This design was run with a modified .lib file in place of the original IHP SG13G2 PDK's. Gate delays, capacitances and power were changed (see the excerpt below), so these are not the results of the original IHP SG13G2. The PDK's .lef, .gds and wire RC files are unchanged.

--- src/rtl/imem_loader_pkg.sv ---
// Shared definitions for the instruction-memory loader and the fetch stage.
package imem_loader_pkg;

  localparam int unsigned INSN_W = 16;
  localparam logic [7:0] SYNC_BYTE_DEFAULT = 8'hA5;

  typedef enum logic [2:0] {
    WAIT_SYNC = 3'd0,
    LEN_HI    = 3'd1,
    LEN_LO    = 3'd2,
    DATA_HI   = 3'd3,
    DATA_LO   = 3'd4,
    CSUM      = 3'd5,
    DONE      = 3'd6,
    ERR       = 3'd7
  } loader_state_t;

  // Running frame checksum: XOR of every byte following the sync marker.
  function automatic logic [7:0] csum_step(input logic [7:0] csum, input logic [7:0] data);
    return csum ^ data;
  endfunction

endpackage

--- src/rtl/imem_loader.sv ---
// Assembles a framed byte stream into 16-bit words, writes them into instruction
// memory from address 0 and holds the CPU in reset until a frame checks out.
module imem_loader
  import imem_loader_pkg::*;
#(
  parameter int unsigned ADDR_W    = 8,
  parameter logic [7:0]  SYNC_BYTE = SYNC_BYTE_DEFAULT
) (
  input  logic              CLK,
  input  logic              rst,
  input  logic [7:0]        rx_data,
  input  logic              rx_valid,
  output logic              rx_ready,
  output logic              imem_we,
  output logic [ADDR_W-1:0] imem_addr,
  output logic [INSN_W-1:0] imem_wdata,
  output logic              cpu_rst,
  output logic              load_done,
  output logic              load_err,
  output logic [ADDR_W:0]   words_loaded
);

  localparam logic [2:0] ST_WAIT_SYNC = WAIT_SYNC;
  localparam logic [2:0] ST_LEN_HI    = LEN_HI;
  localparam logic [2:0] ST_LEN_LO    = LEN_LO;
  localparam logic [2:0] ST_DATA_HI   = DATA_HI;
  localparam logic [2:0] ST_DATA_LO   = DATA_LO;
  localparam logic [2:0] ST_CSUM      = CSUM;
  localparam logic [2:0] ST_DONE      = DONE;
  localparam logic [2:0] ST_ERR       = ERR;

  localparam logic [16:0]       DEPTH_LEN = 17'(1) << ADDR_W;
  localparam logic [ADDR_W-1:0] ADDR_ONE  = ADDR_W'(1);
  localparam logic [ADDR_W:0]   WORDS_ONE = (ADDR_W + 1)'(1);

  logic [2:0]        state_r, state_nxt_s;
  logic [15:0]       len_r, len_nxt_s;
  logic [15:0]       len_in_s;
  logic [7:0]        hi_r, hi_nxt_s;
  logic [7:0]        csum_r, csum_nxt_s;
  logic [ADDR_W-1:0] addr_r, addr_nxt_s;
  logic [ADDR_W:0]   words_r, words_nxt_s;
  logic              we_r, we_nxt_s;
  logic [INSN_W-1:0] wdata_r, wdata_nxt_s;
  logic              ready_r;
  logic              cpu_rst_r, done_r, err_r;
  logic              take_s;
  logic              last_word_s;

  assign take_s      = rx_valid && ready_r;
  assign len_in_s    = {len_r[15:8], rx_data};
  assign last_word_s = ((17'(words_r) + 17'd1) == {1'b0, len_r});

  // Next-state and datapath decode, advanced only on an accepted byte.
  always_comb begin
    state_nxt_s = state_r;
    len_nxt_s   = len_r;
    hi_nxt_s    = hi_r;
    csum_nxt_s  = csum_r;
    addr_nxt_s  = addr_r;
    words_nxt_s = words_r;
    we_nxt_s    = 1'b0;
    wdata_nxt_s = wdata_r;

    // Address and count step once the write pulse has been presented.
    if (we_r) begin
      addr_nxt_s  = addr_r + ADDR_ONE;
      words_nxt_s = words_r + WORDS_ONE;
    end else begin
      addr_nxt_s  = addr_r;
      words_nxt_s = words_r;
    end

    if (take_s) begin
      case (state_r)
        ST_WAIT_SYNC, ST_DONE, ST_ERR: begin
          if (rx_data == SYNC_BYTE) begin
            state_nxt_s = ST_LEN_HI;
            csum_nxt_s  = 8'h00;
            addr_nxt_s  = '0;
            words_nxt_s = '0;
          end else begin
            state_nxt_s = state_r;
          end
        end
        ST_LEN_HI: begin
          len_nxt_s   = {rx_data, len_r[7:0]};
          csum_nxt_s  = csum_step(csum_r, rx_data);
          state_nxt_s = ST_LEN_LO;
        end
        ST_LEN_LO: begin
          len_nxt_s  = len_in_s;
          csum_nxt_s = csum_step(csum_r, rx_data);
          if ({1'b0, len_in_s} > DEPTH_LEN) begin
            state_nxt_s = ST_ERR;
          end else if (len_in_s == 16'd0) begin
            state_nxt_s = ST_CSUM;
          end else begin
            state_nxt_s = ST_DATA_HI;
          end
        end
        ST_DATA_HI: begin
          hi_nxt_s    = rx_data;
          csum_nxt_s  = csum_step(csum_r, rx_data);
          state_nxt_s = ST_DATA_LO;
        end
        ST_DATA_LO: begin
          csum_nxt_s  = csum_step(csum_r, rx_data);
          we_nxt_s    = 1'b1;
          wdata_nxt_s = {hi_r, rx_data};
          if (last_word_s) begin
            state_nxt_s = ST_CSUM;
          end else begin
            state_nxt_s = ST_DATA_HI;
          end
        end
        ST_CSUM: begin
          if (rx_data == csum_r) begin
            state_nxt_s = ST_DONE;
          end else begin
            state_nxt_s = ST_ERR;
          end
        end
        default: begin
          state_nxt_s = ST_WAIT_SYNC;
        end
      endcase
    end else begin
      state_nxt_s = state_r;
    end
  end

  // State, datapath and status registers; status flags follow the next state.
  always_ff @(posedge CLK) begin
    if (rst) begin
      state_r   <= ST_WAIT_SYNC;
      len_r     <= 16'h0000;
      hi_r      <= 8'h00;
      csum_r    <= 8'h00;
      addr_r    <= '0;
      words_r   <= '0;
      we_r      <= 1'b0;
      wdata_r   <= '0;
      ready_r   <= 1'b1;
      cpu_rst_r <= 1'b1;
      done_r    <= 1'b0;
      err_r     <= 1'b0;
    end else begin
      state_r   <= state_nxt_s;
      len_r     <= len_nxt_s;
      hi_r      <= hi_nxt_s;
      csum_r    <= csum_nxt_s;
      addr_r    <= addr_nxt_s;
      words_r   <= words_nxt_s;
      we_r      <= we_nxt_s;
      wdata_r   <= wdata_nxt_s;
      ready_r   <= 1'b1;
      cpu_rst_r <= (state_nxt_s != ST_DONE);
      done_r    <= (state_nxt_s == ST_DONE);
      err_r     <= (state_nxt_s == ST_ERR);
    end
  end

  assign rx_ready     = ready_r;
  assign imem_we      = we_r;
  assign imem_addr    = addr_r;
  assign imem_wdata   = wdata_r;
  assign cpu_rst      = cpu_rst_r;
  assign load_done    = done_r;
  assign load_err     = err_r;
  assign words_loaded = words_r;

endmodule

--- config.mk ---
export PLATFORM = ihp-sg13g2
export DESIGN_NAME = imem_loader
export DESIGN_NICKNAME = d
export VERILOG_FILES = /design/src/rtl/imem_loader_pkg.sv /design/src/rtl/imem_loader.sv
export SDC_FILE = /design/constraint.sdc
export NUM_CORES = 1
export LEC_CHECK = 0
export BUFFER_PORTS_ARGS = -buffer_cell sg13g2_buf_2
export CAP_MARGIN = 25
export CORE_ASPECT_RATIO = 0.5
export CORE_MARGIN = 30
export CORE_UTILIZATION = 53
export CTS_CLUSTER_SIZE = 4
export DETAILED_ROUTE_END_ITERATION = 16
export LIB_FILES = /design/modified/sg13g2_stdcell_typ_1p20V_25C.lib
export PLACE_DENSITY = 0.78
export SLEW_MARGIN = 20
export SYNTH_ARGS = -nofsm -noshare
export SYNTH_HDL_FRONTEND = slang
export SYNTH_SLANG_ARGS = --single-unit
export TNS_END_PERCENT = 50
--- constraint.sdc ---
create_clock -name CLK -period 1.3 [get_ports CLK]
set_input_delay 0.39 -clock CLK [delete_from_list [all_inputs] [get_ports CLK]]
set_output_delay 0.39 -clock CLK [all_outputs]
set_load 0.05 [all_outputs]
--- ihp-sg13g2_excerpts/config.mk ---
# Some lines of ihp-sg13g2/config.mk
# A value set with ?= is a default, which the design's own settings replace.
export DONT_USE_CELLS += \
sg13g2_lgcp_1 \
sg13g2_sighold \
sg13g2_slgcp_1 \
sg13g2_dfrbp_2
export CORE_MARGIN ?= 17.5
export PLACE_DENSITY ?= 0.65
export MIN_ROUTING_LAYER    ?= Metal2
export MAX_ROUTING_LAYER    ?= Metal5
--- ihp-sg13g2_excerpts/tech.lef ---
# Some lines of ihp-sg13g2/lef/sg13g2_tech.lef
LAYER Metal1
  TYPE ROUTING ;
  DIRECTION HORIZONTAL ;
  PITCH 0.42 ;
  WIDTH 0.16 ;
END Metal1
LAYER Metal2
  TYPE ROUTING ;
  DIRECTION VERTICAL ;
  PITCH 0.48 ;
  WIDTH 0.20 ;
END Metal2
LAYER Metal3
  TYPE ROUTING ;
  DIRECTION HORIZONTAL ;
  PITCH 0.42 ;
  WIDTH 0.20 ;
END Metal3
LAYER Metal4
  TYPE ROUTING ;
  DIRECTION VERTICAL ;
  PITCH 0.48 ;
  WIDTH 0.20 ;
END Metal4
LAYER Metal5
  TYPE ROUTING ;
  DIRECTION HORIZONTAL ;
  PITCH 0.42 ;
  WIDTH 0.20 ;
END Metal5
# Some lines of ihp-sg13g2/lef/sg13g2_stdcell.lef
SITE CoreSite
  CLASS CORE ;
  SIZE 0.48 BY 3.78 ;
END CoreSite
--- ihp-sg13g2_excerpts/setRC.tcl ---
# Some lines of ihp-sg13g2/setRC.tcl
# Resistance in kohm and capacitance in pF, per um of wire. Final timing uses extracted values instead.
set_layer_rc -layer Metal2 -resistance 2.53519E-03 -capacitance 1.69121E-04
set_layer_rc -layer Metal3 -resistance 1.54329E-03 -capacitance 1.82832E-04
set_layer_rc -layer Metal4 -resistance 6.31424E-04 -capacitance 1.66454E-04
set_layer_rc -layer Metal5 -resistance 6.84051E-04 -capacitance 8.57431E-05
set_wire_rc -signal -resistance 2.07259E-03 -capacitance 1.73072E-04
set_wire_rc -clock -resistance 2.48603E-03 -capacitance 1.44812E-04
--- ihp-sg13g2_excerpts/modified/cells.lib ---
/* modified .lib: these are not the original PDK's values */
/* Excerpt of the modified library that the flow read. Cells: for some kinds of gate, the type with
   the most instances after synthesis. It also covers part of the worst setup path after synthesis.
   Delay tables are given for some arcs of that path, cut to the rows and columns near its slews and
   loads. Where several tables fit an arc's edges, the slowest sets its delay; tables that set no
   delay on this path are left out. Further tables are examples, with their first few index points
   only. Everything else is left out. */
/* /design/modified/sg13g2_stdcell_typ_1p20V_25C.lib (modified) */
library (sg13g2_stdcell_typ_1p20V_25C) {
  delay_model : table_lookup;
  capacitive_load_unit (1,pf);
  leakage_power_unit : "1pW";
  time_unit : "1ns";
  voltage_unit : "1V";
  input_threshold_pct_fall : 50;
  input_threshold_pct_rise : 50;
  nom_voltage : 1.2;
  output_threshold_pct_fall : 50;
  output_threshold_pct_rise : 50;
  slew_lower_threshold_pct_fall : 20;
  slew_lower_threshold_pct_rise : 20;
  slew_upper_threshold_pct_fall : 80;
  slew_upper_threshold_pct_rise : 80;
  power_lut_template (POWER_7x7ds1) {
    variable_1 : input_transition_time;
    variable_2 : total_output_net_capacitance;
  }
  lu_table_template (TIMING_DELAY_7x7ds1) {
    variable_1 : input_net_transition;
    variable_2 : total_output_net_capacitance;
  }
  power_lut_template (passive_POWER_7x1ds1) {
    variable_1 : input_transition_time;
  }
  cell (sg13g2_a21oi_1) {
    area : 9.072;
    cell_leakage_power : 98.4502;
    pin (Y) {
      direction : "output";
      function : "!((A1*A2)+B1)";
      internal_power () {
        related_pin : "B1";
        rise_power (POWER_7x7ds1) {
          index_1 ("0.0186, 0.0966");
          index_2 ("0.001, 0.0234, 0.039");
          values ( \
            "0.00200635, 0.00240666, 0.00236973", \
            "0.00195317, 0.00218401, 0.00222698" \
          );
        }
      }
    }
    pin (A1) {
      direction : "input";
      capacitance : 0.00244128;
      rise_capacitance : 0.0024186;
      fall_capacitance : 0.00246396;
    }
    pin (A2) {
      direction : "input";
      capacitance : 0.00247009;
      rise_capacitance : 0.00250761;
      fall_capacitance : 0.00243256;
    }
    pin (B1) {
      direction : "input";
      capacitance : 0.00233141;
      rise_capacitance : 0.00238853;
      fall_capacitance : 0.00227431;
    }
  }
  cell (sg13g2_a221oi_1) {
    area : 14.5152;
    pin (Y) {
      direction : "output";
      function : "!((A1*A2)+(B1*B2)+C1)";
      timing () {
        related_pin : "A2";
        timing_sense : negative_unate;
        timing_type : combinational;
        when : "(A1 * B1 * !B2 * !C1)";
        cell_rise (TIMING_DELAY_7x7ds1) {
          index_1 ("0.0186, 0.0966, 0.174");
          index_2 ("0.001, 0.0234");
          values ( \
            "0.111504, 0.299182", \
            "0.139955, 0.328815", \
            "0.159283, 0.350829" \
          );
        }
      }
    }
    pin (A1) {
      direction : "input";
      capacitance : 0.00240291;
      rise_capacitance : 0.00238241;
      fall_capacitance : 0.0024234;
    }
    pin (A2) {
      direction : "input";
      capacitance : 0.002432;
      rise_capacitance : 0.00247112;
      fall_capacitance : 0.00239289;
    }
    pin (B1) {
      direction : "input";
      capacitance : 0.00236887;
      rise_capacitance : 0.00236213;
      fall_capacitance : 0.00237561;
    }
    pin (B2) {
      direction : "input";
      capacitance : 0.00244668;
      rise_capacitance : 0.00249905;
      fall_capacitance : 0.00239431;
    }
    pin (C1) {
      direction : "input";
      capacitance : 0.00231328;
      rise_capacitance : 0.00237603;
      fall_capacitance : 0.00225053;
    }
  }
  cell (sg13g2_a22oi_1) {
    area : 10.8486;
    pin (Y) {
      direction : "output";
      function : "!((A1*A2)+(B1*B2))";
      timing () {
        related_pin : "A1";
        timing_sense : negative_unate;
        timing_type : combinational;
        when : "(A2 * B1)";
        cell_fall (TIMING_DELAY_7x7ds1) {
          index_1 ("0.0186, 0.0966, 0.174, 0.3294");
          index_2 ("0.001, 0.0234");
          values ( \
            "0.0418195, 0.13129", \
            "0.071521, 0.170806", \
            "0.0906787, 0.205972", \
            "0.117654, 0.262088" \
          );
        }
      }
    }
    pin (A1) {
      direction : "input";
      capacitance : 0.00251392;
      rise_capacitance : 0.00249526;
      fall_capacitance : 0.00253259;
    }
    pin (A2) {
      direction : "input";
      capacitance : 0.00250751;
      rise_capacitance : 0.00254912;
      fall_capacitance : 0.00246591;
    }
    pin (B1) {
      direction : "input";
      capacitance : 0.00246067;
      rise_capacitance : 0.00257179;
      fall_capacitance : 0.00234957;
    }
    pin (B2) {
      direction : "input";
      capacitance : 0.00244247;
      rise_capacitance : 0.00249382;
      fall_capacitance : 0.00239112;
    }
  }
  cell (sg13g2_and2_1) {
    area : 9.072;
    cell_leakage_power : 59.1723;
    pin (X) {
      direction : "output";
      function : "(A*B)";
      timing () {
        related_pin : "A";
        timing_sense : positive_unate;
        timing_type : combinational;
        cell_rise (TIMING_DELAY_7x7ds1) {
          index_1 ("0.0186, 0.0966");
          index_2 ("0.001, 0.0234");
          values ( \
            "0.0510491, 0.104013", \
            "0.0758351, 0.129549" \
          );
        }
      }
    }
    pin (A) {
      direction : "input";
      capacitance : 0.00269511;
      rise_capacitance : 0.00269703;
      fall_capacitance : 0.00269318;
    }
    pin (B) {
      direction : "input";
      capacitance : 0.00268829;
      rise_capacitance : 0.00274487;
      fall_capacitance : 0.0026317;
    }
  }
  cell (sg13g2_buf_1) {
    area : 7.2576;
    cell_leakage_power : 81.6346;
    pin (X) {
      direction : "output";
      function : "A";
    }
    pin (A) {
      direction : "input";
      capacitance : 0.00203705;
      rise_capacitance : 0.00206346;
      fall_capacitance : 0.00201065;
    }
  }
  cell (sg13g2_buf_2) {
    area : 9.072;
    pin (X) {
      direction : "output";
      function : "A";
      timing () {
        related_pin : "A";
        timing_sense : positive_unate;
        timing_type : combinational;
        cell_rise (TIMING_DELAY_7x7ds1) {
          index_1 ("0.0186, 0.0966");
          index_2 ("0.001, 0.0468");
          values ( \
            "0.0386871, 0.0870794", \
            "0.0645208, 0.113659" \
          );
        }
      }
    }
    pin (A) {
      direction : "input";
      capacitance : 0.00235733;
      rise_capacitance : 0.0023967;
      fall_capacitance : 0.00231797;
    }
  }
  cell (sg13g2_dfrbpq_1) {
    area : 48.9888;
    cell_leakage_power : 352.256;
    pin (Q) {
      direction : "output";
      function : "IQ";
      timing () {
        related_pin : "CLK";
        timing_sense : non_unate;
        timing_type : rising_edge;
        cell_rise (TIMING_DELAY_7x7ds1) {
          index_1 ("0.0186, 0.0966, 0.174");
          index_2 ("0.001, 0.0234, 0.039");
          values ( \
            "0.12036, 0.170598, 0.203951", \
            "0.14929, 0.199971, 0.233413", \
            "0.169055, 0.219643, 0.253077" \
          );
        }
      }
    }
    pin (CLK) {
      direction : "input";
      capacitance : 0.0025758;
      rise_capacitance : 0.0027615;
      fall_capacitance : 0.00235916;
      internal_power () {
        rise_power (passive_POWER_7x1ds1) {
          index_1 ("0.0186, 0.0966");
          values ( \
            "0.0145818, 0.0140719" \
          );
        }
      }
    }
    pin (D) {
      direction : "input";
      capacitance : 0.00132025;
      rise_capacitance : 0.00131086;
      fall_capacitance : 0.00132964;
    }
    pin (RESET_B) {
      direction : "input";
      capacitance : 0.00473059;
      rise_capacitance : 0.00473983;
      fall_capacitance : 0.00472289;
    }
    ff (IQ,IQN) {
      clear : "RESET_B'";
      clocked_on : "CLK";
      next_state : "D";
    }
  }
  cell (sg13g2_inv_1) {
    area : 5.4432;
    cell_leakage_power : 30.2415;
    pin (Y) {
      direction : "output";
      function : "!(A)";
      timing () {
        related_pin : "A";
        timing_sense : negative_unate;
        timing_type : combinational;
        cell_rise (TIMING_DELAY_7x7ds1) {
          index_1 ("0.0186, 0.0966, 0.174");
          index_2 ("0.001, 0.0234");
          values ( \
            "0.0172743, 0.0713134", \
            "0.0334601, 0.106998", \
            "0.0415458, 0.135265" \
          );
        }
      }
    }
    pin (A) {
      direction : "input";
      capacitance : 0.00212191;
      rise_capacitance : 0.00216021;
      fall_capacitance : 0.00208363;
    }
  }
  cell (sg13g2_mux2_1) {
    area : 18.144;
    cell_leakage_power : 177.364;
    pin (X) {
      direction : "output";
      function : "(!S*A0)+(S*A1)";
      timing () {
        related_pin : "A0";
        timing_sense : positive_unate;
        timing_type : combinational;
        cell_rise (TIMING_DELAY_7x7ds1) {
          index_1 ("0.0186, 0.0966");
          index_2 ("0.001, 0.0234");
          values ( \
            "0.0839835, 0.159055", \
            "0.121735, 0.19716" \
          );
        }
      }
    }
    pin (A0) {
      direction : "input";
      capacitance : 0.00239127;
      rise_capacitance : 0.00242779;
      fall_capacitance : 0.00235475;
    }
    pin (A1) {
      direction : "input";
      capacitance : 0.00248076;
      rise_capacitance : 0.00251713;
      fall_capacitance : 0.0024444;
    }
    pin (S) {
      direction : "input";
      capacitance : 0.00434327;
      rise_capacitance : 0.00438307;
      fall_capacitance : 0.00430347;
    }
  }
  cell (sg13g2_nand2_1) {
    area : 7.2576;
    cell_leakage_power : 63.3716;
    pin (Y) {
      direction : "output";
      function : "!(A*B)";
      internal_power () {
        related_pin : "B";
        rise_power (POWER_7x7ds1) {
          index_1 ("0.0186, 0.0966");
          index_2 ("0.001, 0.0234, 0.039");
          values ( \
            "0.00264705, 0.00284726, 0.00281376", \
            "0.00244003, 0.00266253, 0.00266958" \
          );
        }
      }
    }
    pin (A) {
      direction : "input";
      capacitance : 0.00222217;
      rise_capacitance : 0.00225428;
      fall_capacitance : 0.00219005;
    }
    pin (B) {
      direction : "input";
      capacitance : 0.00229315;
      rise_capacitance : 0.00238394;
      fall_capacitance : 0.00220235;
    }
  }
  cell (sg13g2_nand2_2) {
    area : 10.8864;
    pin (Y) {
      direction : "output";
      function : "!(A*B)";
      timing () {
        related_pin : "A";
        timing_sense : negative_unate;
        timing_type : combinational;
        cell_fall (TIMING_DELAY_7x7ds1) {
          index_1 ("0.0966, 0.174, 0.3294");
          index_2 ("0.001, 0.0468");
          values ( \
            "0.0428245, 0.149499", \
            "0.0532043, 0.181142", \
            "0.0671752, 0.230927" \
          );
        }
      }
    }
    pin (A) {
      direction : "input";
      capacitance : 0.00430555;
      rise_capacitance : 0.00437685;
      fall_capacitance : 0.00423425;
    }
    pin (B) {
      direction : "input";
      capacitance : 0.00439911;
      rise_capacitance : 0.00458328;
      fall_capacitance : 0.00421494;
    }
  }
  cell (sg13g2_nor2_1) {
    area : 7.2576;
    cell_leakage_power : 35.6571;
    pin (Y) {
      direction : "output";
      function : "!(A+B)";
      timing () {
        related_pin : "B";
        timing_sense : negative_unate;
        timing_type : combinational;
        cell_rise (TIMING_DELAY_7x7ds1) {
          index_1 ("0.0186, 0.0966");
          index_2 ("0.001, 0.0234, 0.039");
          values ( \
            "0.0400514, 0.189709, 0.291514", \
            "0.0658997, 0.229602, 0.331521" \
          );
        }
      }
    }
    pin (A) {
      direction : "input";
      capacitance : 0.00288865;
      rise_capacitance : 0.00286157;
      fall_capacitance : 0.00291572;
    }
    pin (B) {
      direction : "input";
      capacitance : 0.00277311;
      rise_capacitance : 0.00284313;
      fall_capacitance : 0.00270307;
    }
  }
  cell (sg13g2_nor2b_2) {
    area : 12.7008;
    pin (Y) {
      direction : "output";
      function : "!(A+!B_N)";
      timing () {
        related_pin : "B_N";
        timing_sense : positive_unate;
        timing_type : combinational;
        cell_rise (TIMING_DELAY_7x7ds1) {
          index_1 ("0.0186, 0.0966");
          index_2 ("0.001, 0.0468");
          values ( \
            "0.0887697, 0.2418", \
            "0.13174, 0.284904" \
          );
        }
      }
    }
    pin (A) {
      direction : "input";
      capacitance : 0.00538807;
      rise_capacitance : 0.00553658;
      fall_capacitance : 0.00523956;
    }
    pin (B_N) {
      direction : "input";
      capacitance : 0.00254645;
      rise_capacitance : 0.00258877;
      fall_capacitance : 0.00250412;
    }
  }
  cell (sg13g2_o21ai_1) {
    area : 9.072;
    cell_leakage_power : 82.316;
    pin (Y) {
      direction : "output";
      function : "!((A1+A2)*B1)";
      timing () {
        related_pin : "A1";
        timing_sense : negative_unate;
        timing_type : combinational;
        cell_rise (TIMING_DELAY_7x7ds1) {
          index_1 ("0.0186, 0.0966, 0.174");
          index_2 ("0.001, 0.0234, 0.039");
          values ( \
            "0.0634994, 0.212446, 0.314435", \
            "0.0905809, 0.24323, 0.345488", \
            "0.10819, 0.269577, 0.372209" \
          );
        }
      }
    }
    pin (A1) {
      direction : "input";
      capacitance : 0.00246123;
      rise_capacitance : 0.00252885;
      fall_capacitance : 0.00239361;
    }
    pin (A2) {
      direction : "input";
      capacitance : 0.00243864;
      rise_capacitance : 0.0025751;
      fall_capacitance : 0.00230217;
    }
    pin (B1) {
      direction : "input";
      capacitance : 0.00234303;
      rise_capacitance : 0.00240872;
      fall_capacitance : 0.00227734;
    }
  }
  cell (sg13g2_or4_1) {
    area : 14.5152;
    cell_leakage_power : 59.5723;
    pin (X) {
      direction : "output";
      function : "(A+B+C+D)";
      timing () {
        related_pin : "A";
        timing_sense : positive_unate;
        timing_type : combinational;
        cell_rise (TIMING_DELAY_7x7ds1) {
          index_1 ("0.0186, 0.0966, 0.174");
          index_2 ("0.001, 0.0234");
          values ( \
            "0.0655235, 0.133075", \
            "0.107311, 0.174714", \
            "0.136187, 0.204788" \
          );
        }
      }
    }
    pin (A) {
      direction : "input";
      capacitance : 0.00219967;
      rise_capacitance : 0.00221087;
      fall_capacitance : 0.00218848;
    }
    pin (B) {
      direction : "input";
      capacitance : 0.00212258;
      rise_capacitance : 0.00215241;
      fall_capacitance : 0.00209275;
    }
    pin (C) {
      direction : "input";
      capacitance : 0.00209473;
      rise_capacitance : 0.00213806;
      fall_capacitance : 0.00205141;
    }
    pin (D) {
      direction : "input";
      capacitance : 0.00202495;
      rise_capacitance : 0.00211358;
      fall_capacitance : 0.00193631;
    }
  }
  cell (sg13g2_tiehi) {
    area : 7.2576;
    cell_leakage_power : 27.8717;
    pin (L_HI) {
      direction : "output";
      function : "1";
    }
  }
  cell (sg13g2_xor2_1) {
    area : 14.5152;
    cell_leakage_power : 85.0158;
    pin (X) {
      direction : "output";
      function : "(A^B)";
      timing () {
        related_pin : "A";
        timing_sense : non_unate;
        timing_type : combinational;
        cell_rise (TIMING_DELAY_7x7ds1) {
          index_1 ("0.0186, 0.0966, 0.174");
          index_2 ("0.001, 0.0234, 0.039");
          values ( \
            "0.038172, 0.123934, 0.182671", \
            "0.0567707, 0.145449, 0.204378", \
            "0.0681525, 0.16356, 0.222982" \
          );
        }
      }
    }
    pin (A) {
      direction : "input";
      capacitance : 0.00453876;
      rise_capacitance : 0.00459278;
      fall_capacitance : 0.00448474;
    }
    pin (B) {
      direction : "input";
      capacitance : 0.00405713;
      rise_capacitance : 0.00412125;
      fall_capacitance : 0.00399302;
    }
  }
}
Results with the modified .lib:
# Word level (Yosys, flattened, before mapping)
# Cells that the tools add are included.
dict set report totals {
  reg_bits 72
  wordCells 64
}
dict set report classes {
  n_addsub 3
  n_lt_le_gt_ge 1
  eq_ne 14
  muxes 19
  bitwise_logic 4
  reduce_logical 11
}
# cell count
set op_table {}
lappend op_table {{$mux 8} 5}
lappend op_table {{$mux 9} 4}
lappend op_table {{$pmux 16 s2} 1}
lappend op_table {{$eq 3x3->1 const B} 6}
lappend op_table {{$pmux 3 s6} 1}
lappend op_table {{$eq 10x16->1} 1}
lappend op_table {{$gt 16x9->1 const B} 1}
lappend op_table {{$logic_not 16->1} 1}
lappend op_table {{$pmux 8 s2} 1}
lappend op_table {{$mux 3} 5}
lappend op_table {{$add 9x1->10 const B} 1}
lappend op_table {{$add 9x1->9 const B} 1}
lappend op_table {{$reduce_and 3->1} 3}
lappend op_table {{$add 8x1->8 const B} 1}
lappend op_table {{$eq 8x8->1} 1}
lappend op_table {{$eq 8x8->1 const B} 1}
lappend op_table {{$xor 8x8->8} 1}
lappend op_table {{$eq 3x2->1 const B} 2}
lappend op_table {{$reduce_and 2->1} 2}
lappend op_table {{$reduce_or 4->1} 1}
lappend op_table {{$eq 3x1->1 const B} 1}
lappend op_table {{$logic_not 3->1} 1}
lappend op_table {{$ne 3x3->1 const B} 1}
lappend op_table {{$not 1->1} 3}
lappend op_table {{5 further kinds} 6}

# Logic depth before layout (Yosys ltp)
dict set report depth {
  ltp_word 6
  mapped_depth 10
  mapped_depth_nobuf 6
}

# Worst setup path after synthesis
# Ideal clock, no wire load.
dict set report synth_timing {
  path_kind {input-to-reg}
  startpoint {input rx_data[1]}
  endpoint {register csum_r[0]}
  setup_ns 0.095
  arrival_ns 1.196
  required_time_ns 1.205
  setup_slack_ns 0.009
  cell_stages 7
  n_path_buf 1
  path_cell_list {nor4_2 > nand2_2 > a221oi_1 > buf_2 > nor2b_2 > a22oi_1 > nor2_1}
}
dict set report synth_between {
  elab_chain_cells 3
}
# item line_no
set synth_rtl {}
lappend synth_rtl {{start, declared} imem_loader.sv:11} ;# input logic [7:0] rx_data,
lappend synth_rtl {{$eq 8x8->1} imem_loader.sv:77} ;# if (rx_data == SYNC_BYTE) begin
lappend synth_rtl {{$ne 2x2->1 (no line)} --}
lappend synth_rtl {{$reduce_and 3->1 (no line)} --}
lappend synth_rtl {{end signal, assigned} imem_loader.sv:152} ;# csum_r <= csum_nxt_s;
lappend synth_rtl {{end, declared} imem_loader.sv:40} ;# logic [7:0] csum_r, csum_nxt_s;
# Every way passes these cells.
# A chain may end at the register's enable or synchronous reset.

# Worst setup path after layout
dict set report layout_timing {
  startpoint {register words_r[3], in the netlist words_loaded[3]}
  endpoint {register cpu_rst_r, in the netlist cpu_rst}
}
dict set report layout_between {
  elab_chain_cells 6
}
# item line_no
set layout_rtl {}
lappend layout_rtl {{start, declared} imem_loader.sv:42} ;# logic [ADDR_W:0] words_r, words_nxt_s;
lappend layout_rtl {{start signal, assigned} imem_loader.sv:154} ;# words_r <= words_nxt_s;
lappend layout_rtl {{$add 9x1->10} imem_loader.sv:52} ;# assign last_word_s = ((17'(words_r) + 17'd1) == {1'b0, len_r});
lappend layout_rtl {{$eq 10x16->1} imem_loader.sv:52}
lappend layout_rtl {{$mux 3} imem_loader.sv:111} ;# if (last_word_s) begin
lappend layout_rtl {{$pmux 3 s6} imem_loader.sv:75} ;# case (state_r)
lappend layout_rtl {{$mux 3} imem_loader.sv:74} ;# if (take_s) begin
lappend layout_rtl {{$ne 3x3->1} imem_loader.sv:158} ;# cpu_rst_r <= (state_nxt_s != ST_DONE);
lappend layout_rtl {{end signal, assigned} imem_loader.sv:158}
lappend layout_rtl {{end, declared} imem_loader.sv:46} ;# logic cpu_rst_r, done_r, err_r;
# Every way passes these cells.

# Cells and area after synthesis, for the excerpt's cell types
# cell count total_area_um2
set synth_cell_usage {}
lappend synth_cell_usage {nand2_1 81 587.9}
lappend synth_cell_usage {dfrbpq_1 72 3527.2}
lappend synth_cell_usage {a21oi_1 48 435.5}
lappend synth_cell_usage {nor2_1 40 290.3}
lappend synth_cell_usage {xor2_1 20 290.3}
lappend synth_cell_usage {buf_1 15 108.9}
lappend synth_cell_usage {o21ai_1 13 117.9}
lappend synth_cell_usage {a22oi_1 12 130.2}
lappend synth_cell_usage {inv_1 9 49.0}
lappend synth_cell_usage {and2_1 7 63.5}
lappend synth_cell_usage {mux2_1 5 90.7}
lappend synth_cell_usage {a221oi_1 3 43.5}
lappend synth_cell_usage {or4_1 2 29.0}
lappend synth_cell_usage {buf_2 2 18.1}
lappend synth_cell_usage {nor2b_2 1 12.7}
lappend synth_cell_usage {nand2_2 1 10.9}
lappend synth_cell_usage {tiehi 1 7.3}
lappend synth_cell_usage {{other types (18)} 97 1103.2}
lappend synth_cell_usage {total 429 6916.0}

# Cell delays on the worst setup path before layout
# Ideal clock, no wire load.
dict set report synth_launch {
  path_kind {input-to-reg}
  input_arrival_ns 0.3900
}
# cell pins edges in_slew_ns output_load_pF arc_delay_ns
set synth_path_arcs {}
lappend synth_path_arcs {nor4_2 A->Y fall->rise 0.0000 0.0141 0.2076}
lappend synth_path_arcs {nand2_2 A->Y rise->fall 0.2008 0.0073 0.0740}
lappend synth_path_arcs {a221oi_1 A2->Y fall->rise 0.0556 0.0024 0.1368}
lappend synth_path_arcs {buf_2 A->X rise->rise 0.0943 0.0219 0.0861}
lappend synth_path_arcs {nor2b_2 B_N->Y rise->rise 0.0398 0.0200 0.1641}
lappend synth_path_arcs {a22oi_1 A1->Y rise->fall 0.1130 0.0027 0.0834}
lappend synth_path_arcs {nor2_1 B->Y fall->rise 0.0552 0.0013 0.0543}
dict set report synth_path_end {
  arrival_ns 1.1963
  required_time_ns 1.2053
  setup_slack_ns 0.0090
}

Results with the modified .lib:
==> results.toml <==
[outcome]
status = "complete, but fails checks"
violations = "fanout limit"

[setup_path]
crit_path_end = "cpu_rst"
rr_worst_depth = 7
critPathMaxFanout = 5
arrival_ps = 1260
end_kind = "register"
path_class = "reg2reg"
critPathRequiredTime_ps = 1390
r2r_end = "cpu_rst"
start_kind = "register"
reg2reg_from = "words_loaded[3]"
r2r_slack_ps = 130
crit_start = "words_loaded[3]"

[global_routing]
grt_first_pass_wirelength_um = 21330
grt_pass1_vias = 3416
grtUsageTotal_pct = 5.939
antenna_found_initial = 0
grt_max_degree = 17
grt_overflow = 0

[floorplanning]
die-area_um2 = 31190
die_h_um = 140.8
placementRows = 21
ioPinCount = 49
die_w_um = 221.6
core_area_um2 = 12800
initial_core_util_pct = 54.02
tapCellCount = 0

[detailed_routing]
viasPerCell = 5.298
drc_errors = 0
drt-metal2-wl_um = 7169
drt_iter0_markers = 149
drtAntennaViolNets = 0
wl_per_cell_um = 21.97
firstDrtPassIters = 4
route.metal4.wl_um = 287
metal3_length_um = 5726
route.vias.total = 3179
routed_wl_um = 13180

[clock_tree]
cts_resized = 0
cts.htree.levels = 4
cts.sinks = 72
cts_buffer_depth = 2
holdBufCountCts = 0
clk_pin_slew_ps = 20
cts_buffers = 17
clk_latency_ps = 190
cts-root-buf = "buf_8"
postCtsSetupBuffers = 0
cts_tree = "built"

[timing]
whs_ps = 229.1
worst-slew-pin-transition_ps = 192.1
finClkSkew_ps = 5.648
drv_fanout = 1
rsz0062_at_grt = "no"
maxSlewViolCount = 0
finalHoldViolations = 0
period_needed_ps = 1173
max_freq_mhz = 852.7
finalSetupViolCount = 0
fin_crit_sh_pct = 90.21
maxSlewHeadroom_pct = 92.34
setup_ws_ps = 127.2

[logic_synthesis]
synthesis.area_um2 = 6916
synth_top_cell_area_share_pct = 51.00
synthTopCellsByArea = "dfrbpq_1, nand2_1, a21oi_1, nor2_1, xor2_1"
yosysWarnings = 1
synth-main-ff-cell = "dfrbpq_1"
seq_area_frac_synth_pct = 51.00
synth_largest_area_cell = "dfrbpq_1"
ys_types = 35
synth.most_common_cell = "nand2_1"
synth_common_cells = "nand2_1, dfrbpq_1, a21oi_1"
syn_avg_cell_area_um2 = 16.12
syn_inst = 429
synth-seq-cells = 72

[min_path]
min_path_type = "reg2reg"
min_from = "imem_wdata[1]"

[finish]
multiInputGateArea_um2 = 3034
regArea_um2 = 3527
fill_cells = 651
area_growth_pct = 27.44
diodes = 0
layout-drive-gt1-share_pct = 14.17
final_nets = 605

[place]
dp_hpwl_um = 10320
port_buffers = 47
pre_cts_ws_ps = -11.64
gp_routability_congestion = 0.4836

[run]
maxCapViolations = 0

[power_and_ir_drop]
leakagePower_nw = 163.7
power_density_nw_per_um2 = 807.1
ir_drop_uv = 15920
worst min path at each step:
stage                           to  slack, ps  cells after the start
floorplan           imem_wdata[10]        210                      2
global placement    imem_wdata[12]        220                      2
detailed placement   imem_wdata[5]        230                      2
CTS                  imem_wdata[1]        230                      2
global route         imem_wdata[3]        240                      2
finish               imem_wdata[1]        230                      2
per-stage QoR:
stage          TNS [ps]  power [mW]  util (%)  std cells  area [µm²]
6_report              0       7.115     68.85        600        8814
5_1_grt               0       7.241     68.85        600        8814
4_1_cts               0       7.143     68.85        600        8814
3_5_place_dp     -35.02       4.102     62.43        575        7992
3_3_place_gp          0       4.103     62.43        575        7992
2_1_floorplan         0       4.058         -        501        7439
flip-flops by register name, indices dropped and copies added, names as in the netlist:
signal,count
cpu_rst,1
csum_r,8
hi_r,8
imem_addr,8
imem_wdata,16
imem_we,1
len_r,16
load_done,1
load_err,1
state_r,3
words_loaded,9
kinds of logic after synthesis:
family                 Yosys count  synth area share, %
AO/OA/AOI/OAI                   79                11.06
XOR/XNOR                        31                6.506
buffers and inverters           36                5.037
flip-flops                      72                51.00
multiplexers                     5                1.312
other                            1               0.1049
AND/OR/NAND/NOR                205                24.98
layer usage:
layer	track usage, %	vias up	part of all wire (%)
Metal1	-	1761	-
Metal5	0	-	0
Metal3	9.714	43	43
Metal2	14.55	1375	54
Metal4	0	0	2.2
critical path: stages (launching register included):
cell and delay (ps):
dfrbpq_1 130, and4_1 160, nand3_1 110, mux2_1 170
nor4_2 190, nand4_1 130, buf_1 80, a21o_1 110
report_power, final:
part           internal [mW]  total, mW  switching, mW
logic                 0.0368      0.117         0.0800
clock network           2.33       3.03          0.702
registers               3.97       3.97       0.000199
cell usage in the layout, fill, tap and decap left out, types with 7 or more instances in the layout:
cell type and n:
inv_1 9, nand3_1 17, nor3_1 10, nor2_1 40, buf_16 16, tiehi 73, dfrbpq_1 72, a21oi_1 48
a22oi_1 12, o21ai_1 13, buf_1 46, xor2_1 20, nand2_1 81, xnor2_1 11, and2_1 7, nor2b_1 24
buf_2 61
cell type report:
cell class | instances | share of cell area [%]
multi-input combinational | 320 | 34.42
sequential | 72 | 40.02
tie | 73 | 6.011
clock buffer | 25 | 9.325
timing repair buffer | 101 | 9.675
inverter | 9 | 0.5558
Note: power is estimated with default switching activity, not from simulation.
